[src/rtl/alu32_pkg.sv]
// alu32_pkg: shared opcode encoding and default data-path width for the alu32 slice
//   WIDTH_DEFAULT : default data-path width
//   alu_op_e      : ALUctl opcode encoding
package alu32_pkg;
    localparam int WIDTH_DEFAULT = 32;
    typedef enum logic [3:0] {
        OP_AND  = 4'b0000,
        OP_OR   = 4'b0001,
        OP_ADD  = 4'b0010,
        OP_SUB  = 4'b0110,
        OP_SLT  = 4'b0111,
        OP_NOR  = 4'b1100,
        OP_NAND = 4'b1101
    } alu_op_e;
endpackage

[src/rtl/alu32_addsub.sv]
// alu32_addsub: combinational adder/subtractor with signed overflow and signed less-than
//   a, b     : operands (two's complement)
//   sub      : 1 selects a - b (a + ~b + 1), 0 selects a + b
//   sum      : result modulo 2^WIDTH
//   overflow : signed overflow of the selected operation
//   less     : a < b as signed, valid when sub is 1
module alu32_addsub
    import alu32_pkg::*;
#(
    parameter int WIDTH = WIDTH_DEFAULT
) (
    input  logic [WIDTH-1:0] a,
    input  logic [WIDTH-1:0] b,
    input  logic             sub,
    output logic [WIDTH-1:0] sum,
    output logic             overflow,
    output logic             less
);
    logic [WIDTH-1:0] b_eff;
    assign b_eff    = sub ? ~b : b;
    assign sum      = a + b_eff + {{(WIDTH-1){1'b0}}, sub};
    // overflow: operands agree in sign but the sum does not
    assign overflow = (a[WIDTH-1] == b_eff[WIDTH-1]) && (sum[WIDTH-1] != a[WIDTH-1]);
    // a wrapped difference flips the sign bit, so correct it with the overflow flag
    assign less     = sum[WIDTH-1] ^ overflow;
endmodule

[src/rtl/alu32.sv]
// alu32: registered 32-bit ALU with one-cycle latency, signed overflow and zero flags
//   clk      : clock, all state updates on rising edge
//   rst_n    : synchronous active-low reset (result 0, overflow 0, zero 1)
//   A, B     : operands
//   ALUctl   : opcode (see alu32_pkg::alu_op_e); undefined codes give 0
//   result   : registered result
//   overflow : registered signed overflow, only for ADD/SUB
//   zero     : registered result == 0
module alu32
    import alu32_pkg::*;
#(
    parameter int WIDTH = WIDTH_DEFAULT
) (
    input  logic             clk,
    input  logic             rst_n,
    input  logic [WIDTH-1:0] A,
    input  logic [WIDTH-1:0] B,
    input  logic [3:0]       ALUctl,
    output logic [WIDTH-1:0] result,
    output logic             overflow,
    output logic             zero
);
    logic             sub;
    logic [WIDTH-1:0] sum;
    logic             as_ovf;
    logic             less;
    logic [WIDTH-1:0] result_next;
    logic             overflow_next;

    // SLT reuses the subtractor
    assign sub = (ALUctl == OP_SUB) || (ALUctl == OP_SLT);

    alu32_addsub #(.WIDTH(WIDTH)) u_addsub (
        .a        (A),
        .b        (B),
        .sub      (sub),
        .sum      (sum),
        .overflow (as_ovf),
        .less     (less)
    );

    always_comb begin
        result_next   = '0;
        overflow_next = 1'b0;
        case (ALUctl)
            OP_AND:  result_next = A & B;
            OP_OR:   result_next = A | B;
            OP_NOR:  result_next = ~(A | B);
            OP_NAND: result_next = ~(A & B);
            OP_ADD, OP_SUB: begin
                result_next   = sum;
                overflow_next = as_ovf;
            end
            OP_SLT:  result_next = {{(WIDTH-1){1'b0}}, less};
            default: result_next = '0;
        endcase
    end

    always_ff @(posedge clk) begin
        if (!rst_n) begin
            result   <= '0;
            overflow <= 1'b0;
            zero     <= 1'b1;
        end else begin
            result   <= result_next;
            overflow <= overflow_next;
            zero     <= (result_next == '0);
        end
    end
endmodule

[config.mk]
export PLATFORM = ihp-sg13g2
export DESIGN_NAME = alu32
export DESIGN_NICKNAME = d
export VERILOG_FILES = /design/src/rtl/alu32_pkg.sv /design/src/rtl/alu32_addsub.sv /design/src/rtl/alu32.sv
export SDC_FILE = /design/constraint.sdc
export NUM_CORES = 1
export LEC_CHECK = 0
export BUFFER_PORTS_ARGS = -buffer_cell sg13g2_buf_2
export CAP_MARGIN = 20
export CORE_MARGIN = 18
export CORE_UTILIZATION = 40
export DETAILED_ROUTE_END_ITERATION = 8
export HOLD_SLACK_MARGIN = 0.15
export PLACE_DENSITY_LB_ADDON = 0.1
export RECOVER_POWER = 50
export SLEW_MARGIN = 10
export SYNTH_ARGS = -nofsm -noshare
export SYNTH_HDL_FRONTEND = slang
export SYNTH_SLANG_ARGS = --single-unit
[constraint.sdc]
create_clock -name clk -period 3.7 [get_ports clk]
set_clock_uncertainty 0.15 [all_clocks]
set_input_delay 0 -clock clk [delete_from_list [all_inputs] [get_ports clk]]
set_output_delay 0 -clock clk [all_outputs]
set_load 0.01 [all_outputs]
==> results.yml, run 1 <==
synth:
  ys_types: 34
  synth_top_area_cell: "dfrbpq_1"
  syn_inst: 1025
  yosys-top-cells-area: "dfrbpq_1 15%, o21ai_1 11%, xnor2_1 9.4%, a21oi_1 7.3%, nor2b_1 7.1%"
  ys_warn_count: 1
  synth_top_area_share_pct: 14.8
  ys.flop_type: "dfrbpq_1"
  ys_seq_elements: 34
  yosysSeqAreaShare_pct: 14.8
  netlist_area_um2: 11200
  avgSynthCellArea_um2: 10.9
sta:
  post-route-period-util_pct: 92.2
  rsz0062_at_grt: "false"
  relSlewSlack_pct: 81.7
  hold_violations: 0
  drv_fanout: 0
  period_needed_ns: 3.41
  clock.fmax_mhz: 293
  slew_viol_final: 0
  final.setup.tns_ns: 0
  setup_viol: 0
  whs_ns: 0.142
  tightest_slew_ns: 0.460
hold_path:
  hold_start: "ALUctl[1]"
  holdPathStages: 4
  min_to: "result[1]$_SDFF_PN0_"
  hold_class: "input port to register"
floorplan:
  initial_core_util_pct: 40.4
  io_pins: 104
  core_area_um2: 27800
  dieArea_um2: 41400
  taps: 0
  fp.dieH_um: 203
  chipWidth_um: 203
  row_count: 44
global_routing:
  grt_start_max_net_pins: 9
  antenna_found_initial: 0
  grt_pass1_wl_um: 43800
  grt_pass1_vias: 7103
  grt_overflow: 0
  grt_util_all_layers_pct: 8.81
drt:
  drcViolationCount: 0
  wl_um: 27600
  first_iter_violations: 315
  drt-pass1-iter-count: 5
  wl_metal3_um: 14100
  dr_wl_metal4_um: 228
  routedWlPerCell_um: 23.1
  ant_nets: 0
  num_vias: 7011
  routedLengthmetal2_um: 13200
  routed_via_density: 5.87
critical_path:
  critPathLaunchType: "input port"
  critPathLaunch: "ALUctl[2]"
  crit_fanout: 8
  crit_arrival_ns: 3.29
  cp.required_ns: 3.58
  criticalPathCategory: "input port to register"
  setup.worst_path.end_class: "register"
finish:
  fin_nets: 1261
  diodes: 0
  drive_above_1_share_pct: 7.78
  fillers: 1878
  area_growth_pct: 13.9
  fin_util_pct: 46.0
power:
  power_density_nw_per_um2: 109
  combPwrFrac_pct: 41.8
  p_sw_w: 0.000443
  cellLeakagePower_nw: 971
  p_sw_share_pct: 31.8
  p_int_w: 0.000951
  clockPowerShare_pct: 20.5
  vdd_drop_max_v: 0.00288
  seqPwrFrac_pct: 37.7
clock_network:
  clk_path_buf_depth: 2
  clk_pin_slew_worst_paths_ns: 0.03
  clkSinkCount: 34
  cts-resized-gates: 0
  cts_root_buffer: "buf_8"
  numCtsBuffers: 9
  cts_tree: "built"
  htree_levels: 3
run:
  drv_cap: 0
outcome:
  status: "finished clean"
placed_design:
  io_buffers: 103
  gp_congestion: 0.518
  dp_hpwl_um: 23200
layer usage:
layer | GRT usage (%) | up-vias | part of all wire (%)
Metal2 | 19.5 | 3129 | 48
Metal5 | 0 | - | 0.025
Metal3 | 16.0 | 69 | 51
Metal1 | - | 3811 | -
Metal4 | 0 | 2 | 0.83
worst max path at each step:
stage                            end  slack, ns  cells after the start
2_1_floorplan        zero$_SDFF_PN1_       0.76                     24
3_3_place_gp   result[30]$_SDFF_PN0_       0.19                     24
3_5_place_dp         zero$_SDFF_PN1_       0.03                     22
4_1_cts              zero$_SDFF_PN1_       0.20                     22
5_1_grt              zero$_SDFF_PN1_       0.02                     22
6_report             zero$_SDFF_PN1_       0.29                     22
state kept, by name, summed over array words and instances (netlist names):
register  cells
overflow      1
result       32
zero          1
layout by cell type, fill, tap and decap left out, drive strengths merged, types with 16 or more instances in the layout:
| master | count |
|---|---|
| buf | 225 |
| o21ai | 141 |
| a21oi | 92 |
| nor2 | 91 |
| nor2b | 88 |
| nand2 | 81 |
| xnor2 | 73 |
| and2 | 51 |
| a22oi | 42 |
| dfrbpq | 34 |
| tiehi | 34 |
| inv | 32 |
| xor2 | 30 |
| nor3 | 28 |
| a221oi | 20 |
| or2 | 19 |
| nand4 | 16 |
| a21o | 16 |
| dlygate4sd3 | 16 |
cells in the mapped netlist, drive strengths merged (14+ instances only):
| cell type | instances |
|---|---|
| and2 | 51 |
| inv | 26 |
| buf | 110 |
| xnor2 | 73 |
| nor2 | 91 |
| nor2b | 88 |
| a21oi | 92 |
| nand2b | 14 |
| nand3 | 14 |
| a221oi | 20 |
| dfrbpq | 34 |
| xor2 | 30 |
| o21ai | 141 |
| a22oi | 42 |
| nand2 | 81 |
| nor3 | 28 |
| a21o | 16 |
| or2 | 19 |
| nand4 | 16 |
cells by family after synthesis:
kind of cell           synth area share [%]
AO/OA/AOI/OAI                          27.4
XOR/XNOR                               13.3
buffers and inverters                  9.37
flip-flops                             14.8
multiplexers                           1.29
other                                0.0647
AND/OR/NAND/NOR                        33.7
critical path, stage by stage:
cell      delay (ns)
buf_2           0.10
nand3b_1        0.16
buf_8           0.13
buf_2           0.11
xor2_1          0.11
o21ai_1         0.08
o21ai_1         0.19
nand3_1         0.23
a221oi_1        0.35
a21oi_2         0.15
or4_1           0.24
a22oi_1         0.12
nor4_2          0.09
buf_2           0.11
xnor2_1         0.10
a22oi_1         0.17
nand4_1         0.14
nor4_1          0.18
nand4_1         0.15
nor3_1          0.11
nand4_1         0.13
o21ai_1         0.12
cell type report:
type / count / area (um2) / share of cell area [%]
tie cells: 34 / 247 / 1.93
multi-input cells: 854 / 8500 / 66.5
inverters: 26 / 142 / 1.11
repair buffers: 232 / 1980 / 15.5
clock buffers: 9 / 212 / 1.66
clock inverters: 6 / 32.7 / 0.256
flip-flops and latches: 34 / 1670 / 13.0
through the flow:
| step | cells | area [um2] | total power, W | worst slack, ns |
|---|---|---|---|---|
| 2_1_floorplan | 1058 | 11500 | 0.000956 | 0.762 |
| 3_3_place_gp | 1159 | 12300 | 0.00110 | 0.188 |
| 3_5_place_dp | 1159 | 12300 | 0.00110 | 0.0341 |
| 4_1_cts | 1190 | 12800 | 0.00140 | 0.204 |
| 5_1_grt | 1195 | 12800 | 0.00148 | 0.0188 |
| 6_report | 1195 | 12800 | 0.00139 | 0.289 |
power by group through the flow:
stage / combinational, W / clock (W) / sequential [W]
floorplan: 0.000422 / 0 / 0.000534
global placement: 0.000568 / 0 / 0.000530
detailed placement: 0.000568 / 0 / 0.000530
CTS: 0.000581 / 0.000291 / 0.000526
global route: 0.000650 / 0.000307 / 0.000527
finish: 0.000583 / 0.000286 / 0.000526
what timing repair did:
action	4_1_cts	5_1_grt
setup buffers	0	5
hold buffers	16	0
endpoints found under the hold margin	26	0
setup endpoints to repair	0	2
No activity file was read; power rests on OpenSTA's default activity.
==> inputs of run 2 (changes only) <==
--- a/config.mk
+++ b/config.mk
@@ -10,6 +10,7 @@
 export CORE_MARGIN = 18
 export CORE_UTILIZATION = 40
 export DETAILED_ROUTE_END_ITERATION = 8
+export GPL_TIMING_DRIVEN = 0
 export HOLD_SLACK_MARGIN = 0.15
 export PLACE_DENSITY_LB_ADDON = 0.1
 export RECOVER_POWER = 50
==> run 2 against run 1 <==
Net effect: final cell count grew 6.2%; hold slack improved by 0.011 ns; clock power is 1% lower; design area increased by 5.9%; worst setup slack worse by 0.036 ns; highest routed layer is now Metal4.
==> results.yml, run 2 (synthesis results as in run 1) <==
power:
  vdd_drop_max_v: 0.00194
  cellLeakagePower_nw: 927
  power_density_nw_per_um2: 106
  power.total_w: 0.00144
finish:
  fin_util_pct: 48.7
  fillers: 1854
  largest_reg_flops: 32
  fin_cells: 1269
  diodes: 0
  largest_register: "result"
  area_growth_pct: 20.7
  reg_top3: "result (32), overflow (1), zero (1)"
  final_cell_mix: "215 x buf_1, 141 x o21ai_1, 90 x a21oi_1, 90 x nor2_1, 88 x nor2b_1"
  fin_nets: 1335
  mostFrequentLayoutCell: "buf_1"
  drive_above_1_share_pct: 7.01
clock_network:
  clkSinkCount: 34
  htree_levels: 3
  cts_tree: "built"
  numCtsBuffers: 9
  cts_root_buffer: "buf_8"
  clk_pin_slew_worst_paths_ns: 0.02
  clk_path_buf_depth: 2
hold_path:
  hold_class: "input port to register"
  hold_start: "B[9]"
floorplan:
  taps: 0
  fp.dieH_um: 203
  chipWidth_um: 203
  io_pins: 104
  initial_core_util_pct: 40.4
  core_area_um2: 27800
  row_count: 44
  dieArea_um2: 41400
sta:
  hold_violations: 0
  post-route-period-util_pct: 93.2
  period_needed_ns: 3.45
  drv_fanout: 0
  slew_viol_final: 0
  tightest_slew_ns: 0.316
  clock.fmax_mhz: 290
  rsz0062_at_grt: "false"
  setup_viol: 0
  relSlewSlack_pct: 87.4
critical_path:
  cp.required_ns: 3.58
  critPathLaunch: "ALUctl[3]"
  crit_fanout: 8
  setup.worst_path.end_class: "register"
  critPathLaunchType: "input port"
  slowest_stage: "a221oi_1"
  crit_arrival_ns: 3.33
  slowest_delay_ns: 0.28
  path_common_cell: "buf_8"
  criticalPathCategory: "input port to register"
global_routing:
  antenna_found_initial: 0
  grt_pass1_wl_um: 48000
  grt_pass1_vias: 7440
  grt_util_all_layers_pct: 9.93
  grt_start_max_net_pins: 9
  grt_overflow: 0
drt:
  first_iter_violations: 321
  wl_um: 31600
  ant_nets: 0
  num_vias: 7555
  routedWlPerCell_um: 24.9
  drcViolationCount: 0
  drt-pass1-iter-count: 5
  routed_via_density: 5.95
placed_design:
  dp_hpwl_um: 26300
  gp_congestion: 0.513
  place_inst: 1207
  io_buffers: 64
outcome:
  status: "finished clean"
run:
  drv_cap: 0
==> run 2: cell types whose count changed in the layout (fill, tap and decap cells not counted), sizes merged <==
cell | previous run | this run
dlygate4sd3 | 16 | 20
buf | 225 | 295
==> run 2: through the flow <==
step,setup WS (ns),TNS [ns],instance area [um2],hold WS [ns]
3_5_place_dp,-1.37,-8.02,12700,0.0785
4_1_cts,0.00278,0,13400,0.151
2_1_floorplan,0.762,0,11500,0.0173
3_3_place_gp,-0.285,-0.285,12000,0.0780
6_report,0.253,0,13500,0.153
5_1_grt,0.00929,0,13500,0.188
==> run 2: worst paths after layout <==
path / to / cells after the start
max: zero$_SDFF_PN1_ / 28
min: result[9]$_SDFF_PN0_ / 5
==> run 2: timing repair <==
action,4_1_cts,5_1_grt
pin swaps,13,22
hold buffers,18,2
endpoints found under the setup margin,14,4
hold endpoints to repair,21,1
setup buffers,7,20
gates resized for setup,23,6
==> run 2: worst max-delay path, delay by kind of cell <==
kind,cells,cell delay [ns]
AO/OA/AOI/OAI,2,0.39
buffers and inverters,14,1.32
AND/OR/NAND/NOR,10,1.41
XOR/XNOR,2,0.21
==> run 2: power breakdown <==
part	switching, W	total (W)	internal (W)
Sequential	0.00000224	0.000525	0.000523
Combinational	0.000363	0.000633	0.000270
Clock	0.0000984	0.000282	0.000183
Total	0.000464	0.00144	0.000975
==> run 2: metal layers <==
metal / wire [um] / GRT usage (%) / up-vias
Metal5: 0 / 0 / -
Metal2: 14800 / 22.4 / 3447
Metal3: 15900 / 17.7 / 147
Metal4: 852 / 0 / 0
Metal1: - / - / 3961
==> run 2: cell type report <==
class / count / area (um2) / share of cell area [%]
multi-input combinational: 854 / 8520 / 63.0
timing repair buffer: 196 / 1770 / 13.1
sequential: 34 / 1670 / 12.3
clock inverter: 6 / 32.7 / 0.241
tie: 34 / 247 / 1.82
inverter: 26 / 142 / 1.05
buffer: 110 / 940 / 6.94
clock buffer: 9 / 212 / 1.57
==> inputs of run 3 (changes only) <==
--- a/config.mk
+++ b/config.mk
@@ -5,6 +5,7 @@
 export SDC_FILE = /design/constraint.sdc
 export NUM_CORES = 1
 export LEC_CHECK = 0
+export ABC_AREA = 1
 export BUFFER_PORTS_ARGS = -buffer_cell sg13g2_buf_2
 export CAP_MARGIN = 20
 export CORE_MARGIN = 18
==> run 3 against run 2 <==
Net effect: maximum frequency fell by 3.3%; die area down 28%; sequential share of layout area up 2.8 points; power fell by 17%; combinational power fell by 27%.
==> results.yml, run 3 <==
finish:
  diodes: 0
  largest_reg_flops: 32
  reg_top3: "result (32), overflow (1), zero (1)"
  fin_nets: 1102
  drive_above_1_share_pct: 11.9
  largest_register: "result"
  final_cell_mix: "146 x nand2_1, 146 x nor2_1, 112 x dlygate4sd3_1, 91 x buf_1, 85 x inv_1"
  fillers: 1081
  fin_util_pct: 59.3
  fin_cells: 1036
  fin_area_um2: 11000
  area_growth_pct: 46.4
sta:
  slew_viol_final: 0
  drv_fanout: 0
  relSlewSlack_pct: 87.5
  fin_ws_ns: 0.135
  clock.fmax_mhz: 281
  period_needed_ns: 3.56
  hold_violations: 0
  tightest_slew_ns: 0.315
  setup_viol: 0
  rsz0062_at_grt: "true"
  post-route-period-util_pct: 96.3
  whs_ns: 0.161
power:
  clockPowerShare_pct: 16.7
  seqPwrFrac_pct: 44.7
  power_density_nw_per_um2: 108
  vdd_drop_max_v: 0.00209
  combPwrFrac_pct: 38.6
  cellLeakagePower_nw: 540
  p_sw_w: 0.000338
  p_int_w: 0.000853
  p_sw_share_pct: 28.4
clock_network:
  clk_path_buf_depth: 2
  cts_root_buffer: "buf_4"
  numCtsBuffers: 9
  clk_pin_slew_worst_paths_ns: 0.05
  htree_levels: 3
  cts_tree: "built"
  clkSinkCount: 34
critical_path:
  crit_arrival_ns: 3.53
  critPathLaunch: "A[1]"
  path_buf_inv: 12
  crit_fanout: 3
  setup.worst_path.end_class: "register"
  slowest_stage: "dlygate4sd3_1"
  critPathLaunchType: "input port"
  cp.required_ns: 3.67
  cp.depth: 37
  crit_family: "simple AND/OR/NAND/NOR gates"
  slowest_delay_ns: 0.39
  criticalPathCategory: "input port to register"
floorplan:
  fp.dieH_um: 173
  dieArea_um2: 29900
  taps: 0
  io_pins: 104
  initial_core_util_pct: 40.5
  chipWidth_um: 173
  row_count: 36
  core_area_um2: 18600
drt:
  dr_wl_metal4_um: 1180
  routed_via_density: 5.37
  wl_um: 21900
  routedLengthmetal2_um: 11100
  num_vias: 5566
  drt-pass1-iter-count: 4
  ant_nets: 0
  wl_metal3_um: 9600
  highest_layer: "Metal5"
  drcViolationCount: 0
  first_iter_violations: 332
  routedWlPerCell_um: 21.1
hold_path:
  min_to: "result[30]$_SDFF_PN0_"
  hold_start: "A[29]"
  holdPathStages: 8
  hold_class: "input port to register"
placed_design:
  dp_slack_ns: 0.185
  placed_cell_area_um2: 8840
  place_inst: 886
  io_buffers: 103
  dp_hpwl_um: 16800
  gp_congestion: 0.524
synth:
  synth_top_area_cell: "dfrbpq_1"
  netlist_top_cells_count: "148 x nand2_1, 146 x nor2_1, 79 x inv_1"
  synth_top_area_share_pct: 22.2
  syn_inst: 729
  synth_most_common_cell: "nand2_1"
  yosys-top-cells-area: "dfrbpq_1 22%, nand2_1 14%, nor2_1 14%, a21oi_1 6.6%, inv_1 5.7%"
  ys_warn_count: 1
  ys_types: 28
  netlist_area_um2: 7510
  yosysSeqAreaShare_pct: 22.2
  ys_seq_elements: 34
  avgSynthCellArea_um2: 10.3
  ys.flop_type: "dfrbpq_1"
global_routing:
  grt_util_all_layers_pct: 9.76
  grt_pass1_wl_um: 33900
  grt_pass1_vias: 5414
  grt_overflow: 0
  grt_start_max_net_pins: 9
  antenna_found_initial: 0
run:
  drv_cap: 0
outcome:
  status: "finished clean"
run 3: what timing repair did:
item / in CTS / in global routing
endpoints found under the setup margin: 0 / 6
endpoints found under the hold margin: 34 / 1
gates resized for setup: 0 / 13
hold buffers: 112 / 3
setup buffers: 0 / 23
run 3: kinds of logic after synthesis:
kind of cell / count (synthesis) / synth area share (%)
AND/OR/NAND/NOR: 439 / 46.8
AO/OA/AOI/OAI: 116 / 15.5
buffers and inverters: 101 / 8.07
XOR/XNOR: 38 / 7.34
flip-flops: 34 / 22.2
other: 1 / 0.0966
run 3: worst max-delay path by stage:
stage | to | slack [ns]
after floorplan | zero$_SDFF_PN1_ | 0.96
after global placement | zero$_SDFF_PN1_ | 0.29
after detailed placement | zero$_SDFF_PN1_ | 0.18
after CTS | result[0]$_SDFF_PN0_ | 0.07
after global routing | zero$_SDFF_PN1_ | -0.12
final | result[22]$_SDFF_PN0_ | 0.14
run 3: per-stage QoR:
step,TNS [ns],total power [W]
after global routing,-0.283,0.00127
after global placement,0,0.000870
after floorplan,0,0.000772
after CTS,0,0.00118
final,0,0.00119
after detailed placement,0,0.000883
run 3: power groups by stage:
stage	logic, W	clock network, W	registers, W
CTS	0.000441	0.000209	0.000533
floorplan	0.000227	0	0.000545
global route	0.000507	0.000228	0.000533
detailed placement	0.000344	0	0.000539
global placement	0.000332	0	0.000538
finish	0.000460	0.000199	0.000532
run 3: final cells by class:
| class | instances | area [um2] | share of cell area [%] |
|---|---|---|---|
| Buffer | 21 | 169 | 1.53 |
| Clock buffer | 9 | 131 | 1.19 |
| Clock inverter | 6 | 32.7 | 0.297 |
| Inverter | 80 | 437 | 3.98 |
| Multi-Input combinational cell | 593 | 5260 | 47.9 |
| Sequential cell | 34 | 1670 | 15.1 |
| Tie cell | 34 | 247 | 2.24 |
| Timing Repair Buffer | 259 | 3050 | 27.7 |
run 3: per-layer routing:
metal / up-vias / GRT usage (%)
Metal3: 210 / 15.5
Metal2: 2436 / 24.2
Metal4: 5 / 0.330
Metal5: - / 0
Metal1: 2915 / -
